File: config.mk
export PLATFORM = ihp-sg13g2
export DESIGN_NAME = cic_decimator
export DESIGN_NICKNAME = d
export VERILOG_FILES = /design/src/rtl/cic_decimator.sv
export SDC_FILE = /design/constraint.sdc
export NUM_CORES = 1
export LEC_CHECK = 0
export CORE_MARGIN = 20
export CORE_UTILIZATION = 30
export CTS_BUF_LIST = sg13g2_buf_8
export CTS_CLUSTER_DIAMETER = 40
export DETAILED_ROUTE_END_ITERATION = 8
export DONT_BUFFER_PORTS = 1
export HOLD_SLACK_MARGIN = 0.08
export PLACE_DENSITY = 0.44
export SKIP_LAST_GASP = 1
export SYNTH_ARGS = -nofsm -noshare
export SYNTH_HDL_FRONTEND = slang
export SYNTH_SLANG_ARGS = --single-unit
export TNS_END_PERCENT = 20
File: constraint.sdc
create_clock -name clk -period 2.9 [get_ports clk]
set_clock_uncertainty 0.05 [all_clocks]
set_input_delay 0.58 -clock clk [delete_from_list [all_inputs] [get_ports clk]]
set_output_delay 0.58 -clock clk [all_outputs]
set_load 0.01 [all_outputs]
File: src/rtl/cic_decimator.sv
// cic_decimator: run-time ratio CIC decimator for a 1-bit sigma-delta bitstream.
// Ports:
//   clk        - sample clock; one din bit per cycle
//   rst        - synchronous, active-high reset
//   en         - run enable; rising edge starts a conversion
//   dec_ratio  - decimation ratio R, latched (clamped to 2..RMAX) on IDLE->WARMUP
//   din        - modulator bit (0 or 1)
//   dout       - decimated sample, ACC_W bits zero-extended to OUT_W
//   dout_valid - one-cycle strobe marking a new dout
//   running    - high while in WARMUP or RUN
module cic_decimator #(
    parameter int unsigned ORDER     = 2,
    parameter int unsigned RMAX_LOG2 = 8,
    parameter int unsigned OUT_W     = 32
) (
    input  logic                 clk,
    input  logic                 rst,
    input  logic                 en,
    input  logic [RMAX_LOG2:0]   dec_ratio,
    input  logic                 din,
    output logic [OUT_W-1:0]     dout,
    output logic                 dout_valid,
    output logic                 running
);

    localparam int unsigned ACC_W  = ORDER * RMAX_LOG2 + 1;
    localparam int unsigned CNT_W  = RMAX_LOG2;
    localparam int unsigned R_W    = RMAX_LOG2 + 1;
    localparam int unsigned WCNT_W = $clog2(ORDER + 1);

    localparam logic [R_W-1:0] R_MIN = R_W'(2);
    localparam logic [R_W-1:0] R_MAX = R_W'(2 ** RMAX_LOG2);

    // Elaboration-time parameter sanity
    if (ORDER == 0 || ORDER > 4) begin : g_bad_order
        $error("cic_decimator: ORDER must be in 1..4");
    end
    if (ACC_W > OUT_W) begin : g_bad_out_w
        $error("cic_decimator: OUT_W too narrow for ACC_W");
    end

    typedef enum logic [1:0] {
        S_IDLE   = 2'd0,
        S_WARMUP = 2'd1,
        S_RUN    = 2'd2
    } state_e;

    state_e              state_q, state_d;
    logic [R_W-1:0]      r_q, r_d;
    logic [CNT_W-1:0]    cnt_q, cnt_d;
    logic [WCNT_W-1:0]   wcnt_q, wcnt_d;
    logic [ACC_W-1:0]    integ_q [ORDER];
    logic [ACC_W-1:0]    integ_d [ORDER];
    logic [ACC_W-1:0]    dly_q   [ORDER];
    logic [ACC_W-1:0]    dly_d   [ORDER];
    logic [OUT_W-1:0]    dout_q, dout_d;
    logic                dout_valid_q, dout_valid_d;
    logic                running_q, running_d;

    logic [ACC_W-1:0]    comb_c [ORDER+1];
    logic                tick_c;

    assign dout       = dout_q;
    assign dout_valid = dout_valid_q;
    assign running    = running_q;

    // Comb chain; only meaningful on a tick, fed by the pre-update last integrator
    always_comb begin
        comb_c[0] = integ_q[ORDER-1];
        for (int k = 1; k <= ORDER; k++) begin
            comb_c[k] = comb_c[k-1] - dly_q[k-1];
        end
    end

    assign tick_c = (state_q != S_IDLE) && (cnt_q == CNT_W'(r_q - R_W'(1)));

    // Next-state and datapath
    always_comb begin
        state_d      = state_q;
        r_d          = r_q;
        cnt_d        = cnt_q;
        wcnt_d       = wcnt_q;
        dout_d       = dout_q;
        dout_valid_d = 1'b0;
        for (int k = 0; k < ORDER; k++) begin
            integ_d[k] = integ_q[k];
            dly_d[k]   = dly_q[k];
        end

        case (state_q)
            S_IDLE: begin
                if (en) begin
                    state_d = S_WARMUP;
                    if (dec_ratio < R_MIN) begin
                        r_d = R_MIN;
                    end else if (dec_ratio > R_MAX) begin
                        r_d = R_MAX;
                    end else begin
                        r_d = dec_ratio;
                    end
                    cnt_d  = '0;
                    wcnt_d = '0;
                    for (int k = 0; k < ORDER; k++) begin
                        integ_d[k] = '0;
                        dly_d[k]   = '0;
                    end
                end
            end
            S_WARMUP, S_RUN: begin
                if (!en) begin
                    // Abort beats a coincident tick: no output this cycle
                    state_d = S_IDLE;
                    cnt_d   = '0;
                    wcnt_d  = '0;
                    for (int k = 0; k < ORDER; k++) begin
                        integ_d[k] = '0;
                        dly_d[k]   = '0;
                    end
                end else begin
                    // Pipelined integrators: each stage adds the previous stage's old value
                    integ_d[0] = integ_q[0] + ACC_W'(din);
                    for (int k = 1; k < ORDER; k++) begin
                        integ_d[k] = integ_q[k] + integ_q[k-1];
                    end
                    cnt_d = tick_c ? '0 : cnt_q + CNT_W'(1);
                    if (tick_c) begin
                        for (int k = 0; k < ORDER; k++) begin
                            dly_d[k] = comb_c[k];
                        end
                        if (state_q == S_RUN) begin
                            dout_d       = OUT_W'(comb_c[ORDER]);
                            dout_valid_d = 1'b1;
                        end else if (wcnt_q == WCNT_W'(ORDER - 1)) begin
                            state_d = S_RUN;
                            wcnt_d  = '0;
                        end else begin
                            wcnt_d = wcnt_q + WCNT_W'(1);
                        end
                    end
                end
            end
            default: begin
                state_d = S_IDLE;
            end
        endcase

        running_d = (state_d != S_IDLE);
    end

    // State and datapath registers
    always_ff @(posedge clk) begin
        if (rst) begin
            state_q      <= S_IDLE;
            r_q          <= R_MIN;
            cnt_q        <= '0;
            wcnt_q       <= '0;
            dout_q       <= '0;
            dout_valid_q <= 1'b0;
            running_q    <= 1'b0;
            for (int k = 0; k < ORDER; k++) begin
                integ_q[k] <= '0;
                dly_q[k]   <= '0;
            end
        end else begin
            state_q      <= state_d;
            r_q          <= r_d;
            cnt_q        <= cnt_d;
            wcnt_q       <= wcnt_d;
            dout_q       <= dout_d;
            dout_valid_q <= dout_valid_d;
            running_q    <= running_d;
            for (int k = 0; k < ORDER; k++) begin
                integ_q[k] <= integ_d[k];
                dly_q[k]   <= dly_d[k];
            end
        end
    end

endmodule

==> key figures, run 1 <==
Global routing
  • Global Route Usage Sum: between 5 and 6%
  • Largest net degree at the start of global routing: 67
  • First-pass GRT wire length: 40.5 mm
  • Antenna violations before repair: 0
  • Vias in the first global route: 6494
  • Leftover overflow at the end of global routing: 0

STA
  • Pins over their fanout limit: 1
  • Time the final worst path needs with I/O delays and setup: about 2.7 ns
  • Fin. Hold Viols: 0
  • Pin slew with the least headroom to its limit: between 0.4 and 0.5 ns
  • Final-report setup violation count: 0
  • Period utilisation layout: 93.1%
  • Highest achievable clock rate: roughly 370 MHz
  • Max-slew violation total from the final report: 0
  • Normalized max-slew margin: between 80% and 90%

Floorplan
  • Cell row count: between 50 and 60
  • Initial standard-cell utilization of the core: a little under a third
  • Chip width: 254 um
  • Placeable core region: roughly 44000 um2
  • Die height: approximately 250 um
  • Inserted tap cell count: 0
  • Top-Level Pins: between 40 and 50
  • Die Footprint: between 60000 and 70000 um2

Final layout
  • Fill cell count: between 3000 and 4000
  • Diode insertion count for antenna repair: 0
  • Final net count: roughly 1100
  • Area of combinational cells with multiple inputs: 7310 um2
  • Cell area after layout: 14800 um2
  • Seq. cell area: around 5200 um2
  • Share of layout cells above drive strength 1: 3.37%
  • Layout overhead on the synthesized area: 7.87%

Worst setup path
  • Category of the worst setup path capture point: flip-flop
  • Startpoint type of the worst setup path: flip-flop
  • Peak fanout along the critical path: 8
  • Type of the worst setup path: flip-flop to flip-flop
  • CP arrival: approximately 2.8 ns
  • Worst path required time: 2.97 ns

Logic synthesis
  • Share of Yosys cell area claimed by the top area cell type: about two fifths
  • Synthesized instance count: roughly 1000
  • Post-synthesis cell area: approximately 14000 um2
  • Most frequent cell after synthesis: sg13g2_nor2_1
  • Sequential-to-total area share from yosys stat: around two fifths
  • Number of warnings issued by yosys: 1
  • Leading area contributor after synthesis: sg13g2_dfrbpq_1
  • Yosys cell types: 36
  • Number of storage elements in the synthesis netlist: 107
  • Cell types with the largest area share after synthesis: sg13g2_dfrbpq_1 38%, sg13g2_xnor2_1 7.0%, sg13g2_nor2_1 5.9%
  • Synth Flop Type: sg13g2_dfrbpq_1
  • Synthesized area divided by synthesized cell count: 13.7 um2
  • Top post-synthesis cells by count: 112 x sg13g2_nor2_1, 108 x sg13g2_nand2_1, 107 x sg13g2_dfrbpq_1, 83 x sg13g2_buf_1, 67 x sg13g2_a21oi_1

Place
  • Detailed-placement wirelength estimate: between 15 and 20 mm
  • Instance area at placement: around 14000 um2
  • Final weighted congestion of routability-driven global placement: about 0.46
  • I/O Buffers: 0

Pwr
  • Switching Power: about 0.00046 W
  • Switching portion of total power: between 10% and 20%
  • Power share of the combinational group: 3.5%
  • Total leakage power: between 1500 and 2000 nW
  • Pwr Total: ~0.0029 W
  • Proportion of power drawn by the clock network: approximately 28%
  • Portion of total power attributed to sequential cells: approximately two thirds
  • Pint: around 0.0025 W
  • Ratio of total power to cell area: 198 nW/um2
  • Max IR drop VDD: just over 0.004 V

Route
  • Final wirelength: 25.1 mm
  • # DRC: 0
  • Pre-antenna DRT Iters: 4
  • Count of antenna-violating nets left after detailed routing: 0
  • Final routed wire length divided by cell count: roughly 22 um
  • Number of vias per cell after detailed routing: around 5.7
  • DRC marker count from the first detailed-route iteration: 255
  • Total via count after detailed routing: roughly 6400

Min path
  • Type of the most critical hold path: flip-flop to flip-flop

Clock tree
  • Hold bufs inserted after CTS: 0
  • CTS tree: done
  • Clk slew on worst S/H paths: 0.03 ns
  • Buffers from clock root to sink, at most: 2
  • Clock root buffer: sg13g2_buf_8
  • CTS H-tree lvls: 4
  • Clock net sink count: ~110
  • Cts bufs inserted: 17
  • Worst-skew pair later-pin latency: 0.24 ns

Flow run
  • Number of max-cap violations: 0

Run status
  • Failing checks: max-fanout violations
  • Outcome: finished, violations left
final timing paths:
| path | start | cells after the start | slack [ns] | end |
|---|---|---|---|---|
| worst max register to register | integ_q[0][17] | 17 | 0.20 | dout[16] |
| worst min register to register | dly_q[0][25] | 2 | 0.24 | dly_q[0][25] |
| worst min-delay path | dly_q[0][25] | 2 | 0.24 | dly_q[0][25] |
| worst max-delay path | integ_q[0][17] | 17 | 0.20 | dout[16] |
power groups by stage:
| stage | clock [W] | combinational, W | sequential (W) |
|---|---|---|---|
| after global placement | 0 | 0.000101 | 0.00203 |
| after global routing | 0.000911 | 0.000120 | 0.00200 |
| final | 0.000819 | 0.000102 | 0.00201 |
| after CTS | 0.000858 | 0.000102 | 0.00201 |
| after floorplan | 0 | 0.0000876 | 0.00203 |
| after detailed placement | 0 | 0.000101 | 0.00203 |
worst max-delay path: stages, from the launching register on:
cell             delay [ns]
sg13g2_dfrbpq_1        0.19
sg13g2_buf_1           0.14
sg13g2_nand2b_1        0.11
sg13g2_a21oi_1         0.13
sg13g2_a221oi_1        0.10
sg13g2_buf_2           0.11
sg13g2_a221oi_1        0.20
sg13g2_a22oi_1         0.15
sg13g2_a221oi_1        0.22
sg13g2_a221oi_1        0.14
sg13g2_nand2b_2        0.16
sg13g2_o21ai_1         0.10
sg13g2_nand4_1         0.18
sg13g2_a21o_1          0.14
sg13g2_a22oi_1         0.11
sg13g2_or2_2           0.14
sg13g2_and4_1          0.17
sg13g2_nor4_2          0.04
cell usage in the layout, fill, tap and decap left out, drive strengths merged, types with 18 or more instances in the layout:
cell / instances
nor2: 112
nand2: 108
tiehi: 107
dfrbpq: 107
buf: 100
a21oi: 67
xnor2: 66
o21ai: 58
inv: 56
nand3: 47
nor3: 41
a22oi: 30
nor2b: 26
nand2b: 24
xor2: 23
a21o: 23
nand4: 21
and2: 18
logic make-up (layout without fill, tap and decap cells):
| family | Yosys count | count (layout) | synth area share, % |
|---|---|---|---|
| buffers and inverters | 151 | 156 | 8.36 |
| multiplexers | 5 | 5 | 0.662 |
| other | 2 | 122 | 0.106 |
| AO/OA/AOI/OAI | 190 | 190 | 14.1 |
| AND/OR/NAND/NOR | 458 | 458 | 29.1 |
| flip-flops | 107 | 107 | 38.3 |
| XOR/XNOR | 89 | 89 | 9.43 |
area by class of cell:
| type | count | share of cell area [%] |
|---|---|---|
| Sequential cell | 107 | 35.5 |
| Multi-Input combinational cell | 742 | 49.5 |
| Inverter | 51 | 1.88 |
| Clock inverter | 5 | 0.184 |
| Timing Repair Buffer | 83 | 4.23 |
| Tie cell | 122 | 5.99 |
| Clock buffer | 17 | 2.71 |
layer usage:
metal / wire [um] / global-route usage [%]
Metal2: 13100 / 12.2
Metal3: 11800 / 9.13
Metal4: 228 / 0
Metal5: 0 / 0
flip-flops by register name, summed over array words and instances, names as in the netlist:
register / cells
dly_q: 34
integ_q: 34
running: 1
cnt_q: 8
wcnt_q: 2
r_q: 8
state_q: 2
dout: 17
dout_valid: 1
timing repair:
action,4_1_cts,5_1_grt
resized for setup,0,7
setup buffers,4,11
pin swaps,2,14
setup endpoints to repair,1,3
hold endpoints to repair,0,0
stage by stage:
stage	TNS (ns)	setup WS [ns]	std cells	util, %	hold slack, ns
final	0	0.200	1127	33.3	0.239
after global routing	-0.0208	-0.0208	1127	33.3	0.267
after CTS	0	0.0515	1116	33.1	0.244
after detailed placement	-0.0680	-0.0680	1090	32.0	0.234
after global placement	-0.0204	-0.0204	1090	32.0	0.223
after floorplan	0	0.271	1122	-	0.210
Note: power is estimated with default switching activity, not from simulation.
==> run 2: changes to the inputs <==
Clock period 2.9 ns to 3.2 ns, I/O delays scaled along.
==> run 2 against run 1 <==
Compared with the run above: the run still ends with max-fanout violations unresolved; wire length decreased by 1.2%; via count fell by 0.62%; global-route usage about the same; fmax decreased by 7.4%; hold slack worse by 0.0088 ns; combinational power decreased by 12%; non-clock buffer count fell by 35; register-to-register slack better by 0.09 ns; sequential power down 9%; die area unchanged; core utilization decreased by 0.65 points; power down 9.3%; critical endpoint unchanged; largest cell class unchanged.
==> key figures, run 2 (same netlist as run 1, synthesis figures left out) <==
Worst setup path
  • Worst Reg2Reg Path Length in Cells: 16
  • CP arrival: approximately 3 ns
  • Reg2reg end: dout[16]
  • Peak fanout along the critical path: 7
  • Beginning of the critical path: integ_q[0][19]
  • Worst path required time: approximately 3.3 ns
  • Setup slack on the worst flop-to-flop path: 0.29 ns
  • Start of the worst register-to-register path: integ_q[0][19]
  • Category of the worst setup path capture point: flip-flop
  • Type of the worst setup path: flip-flop to flip-flop
  • Startpoint type of the worst setup path: flip-flop

Place
  • Placed instance count: approximately 1100
  • Detailed-placement wirelength estimate: about 19 mm
  • I/O Buffers: 0
  • Final weighted congestion of routability-driven global placement: between 0.4 and 0.5

Floorplan
  • Die Footprint: 64300 um2
  • Chip width: between 200 and 300 um
  • Inserted tap cell count: 0
  • Top-Level Pins: 47
  • Placeable core region: about 44000 um2
  • Cell row count: 55
  • Die height: ~250 um
  • Initial standard-cell utilization of the core: ~31%

STA
  • Period utilisation layout: 91.1%
  • Max-slew violation total from the final report: 0
  • Pins over their fanout limit: 1
  • Final TNS setup: 0 ns
  • Final-report setup violation count: 0
  • Time the final worst path needs with I/O delays and setup: between 2 and 3 ns
  • Normalized max-slew margin: a little over four fifths
  • Highest achievable clock rate: approximately 340 MHz
  • Fin. Hold Viols: 0
  • RSZ-0062 raised after global routing: false
  • Pin slew with the least headroom to its limit: 0.395 ns

Clock tree
  • Clk slew on worst S/H paths: about 0.03 ns
  • Number of buffers inserted to repair setup after CTS: 0
  • Buffers from clock root to sink, at most: 2
  • CTS tree: done
  • Cts bufs inserted: 17
  • Post-cts sizing count: 0
  • Clock net sink count: 107
  • CTS H-tree lvls: 4
  • Clock root buffer: sg13g2_buf_8
  • Hold bufs inserted after CTS: 0
  • Worst-skew pair later-pin latency: approximately 0.24 ns

Run status
  • Outcome: finished, violations left
  • Failing checks: max-fanout violations

Route
  • Final routed wire length divided by cell count: 22.7 um
  • Total via count after detailed routing: 6368
  • Pre-antenna DRT Iters: 4
  • Count of antenna-violating nets left after detailed routing: 0
  • # DRC: 0
  • Number of vias per cell after detailed routing: 5.83
  • DRC marker count from the first detailed-route iteration: around 230
  • Final wirelength: 24.8 mm

Global routing
  • Global Route Usage Sum: under 10%
  • Leftover overflow at the end of global routing: 0
  • First-pass GRT wire length: around 40 mm
  • Antenna violations before repair: 0
  • Vias in the first global route: roughly 6600
  • Largest net degree at the start of global routing: 67

Final layout
  • Diode insertion count for antenna repair: 0
  • Layout overhead on the synthesized area: 5.76%
  • Share of the core filled with cells: between 30 and 40%
  • Most used cells in the layout excluding fill and tap cells: 112 x sg13g2_nor2_1, 108 x sg13g2_nand2_1, 107 x sg13g2_dfrbpq_1, 107 x sg13g2_tiehi, 67 x sg13g2_a21oi_1
  • Fill cell count: ~3000
  • Fin cells: between 1000 and 1500
  • Most common cell after layout, fill and taps aside: sg13g2_nor2_1
  • Final net count: 1102
  • Share of layout cells above drive strength 1: approximately 2.7%

Min path
  • Count of cells along the worst hold path: 1
  • Startpoint of the worst hold path: wcnt_q[1]
  • Type of the most critical hold path: flip-flop to flip-flop
  • Hold EP: wcnt_q[1]

Pwr
  • Total leakage power: roughly 1900 nW
  • Max IR drop VDD: between 0.01 and 0.015 V
  • Ratio of total power to cell area: approximately 180 nW/um2

Flow run
  • Number of max-cap violations: 0
[run 2: cell types whose count changed in the layout (fill, tap and decap cells not counted), sizes merged]
cell / change
buf: -35
[run 2: layout make-up]
type / count / area (um2) / share of cell area (%)
Inverter: 51 / 278 / 1.92
Sequential cell: 107 / 5240 / 36.2
Timing Repair Buffer: 48 / 357 / 2.47
Clock inverter: 5 / 27.2 / 0.188
Tie cell: 122 / 885 / 6.11
Multi-Input combinational cell: 742 / 7290 / 50.4
Clock buffer: 17 / 401 / 2.77
[run 2: power by group]
part	switching, W	total, W	internal (W)
Combinational	0.0000664	0.0000902	0.0000237
Sequential	0.00000549	0.00182	0.00181
Clock	0.000351	0.000746	0.000393
Total	0.000423	0.00266	0.00223
[run 2: worst max-delay path, stage by stage, from the launching register on]
cell and delay [ns]:
sg13g2_dfrbpq_1 0.25, sg13g2_nor2b_1 0.27, sg13g2_or2_1 0.17, sg13g2_or2_1 0.16
sg13g2_nand4_1 0.13, sg13g2_a22oi_1 0.21, sg13g2_a21oi_1 0.15, sg13g2_nor4_2 0.19
sg13g2_or3_1 0.12, sg13g2_and3_1 0.18, sg13g2_a221oi_1 0.19, sg13g2_o21ai_1 0.14
sg13g2_nand4_1 0.17, sg13g2_buf_2 0.13, sg13g2_or3_1 0.15, sg13g2_a21oi_1 0.09
sg13g2_nor4_2 0.06
[run 2: worst max path at each step]
stage	to	depth (start not counted)
finish	dout[16]	16
global route	dout[16]	15
CTS	dout[16]	15
detailed placement	dout[16]	15
global placement	dout[16]	15
floorplan	integ_q[0][16]	16
[run 2: per-stage QoR]
stage,total power (W),setup slack (ns),instance area (um2),hold WS (ns)
3_5_place_dp,0.00193,0.0776,14000,0.222
6_report,0.00266,0.285,14500,0.230
3_3_place_gp,0.00193,0.207,14000,0.220
5_1_grt,0.00275,0.000361,14500,0.248
2_1_floorplan,0.00192,0.528,14600,0.210
4_1_cts,0.00269,0.0982,14400,0.235
[run 2: per-layer routing]
layer	track usage, %	vias up	share of wire (%)	wire length, um
Metal1	-	3482	-	-
Metal2	12.1	2844	51	12600
Metal4	0	0	0.96	238
Metal5	0	-	0	0
Metal3	9.33	42	48	12000
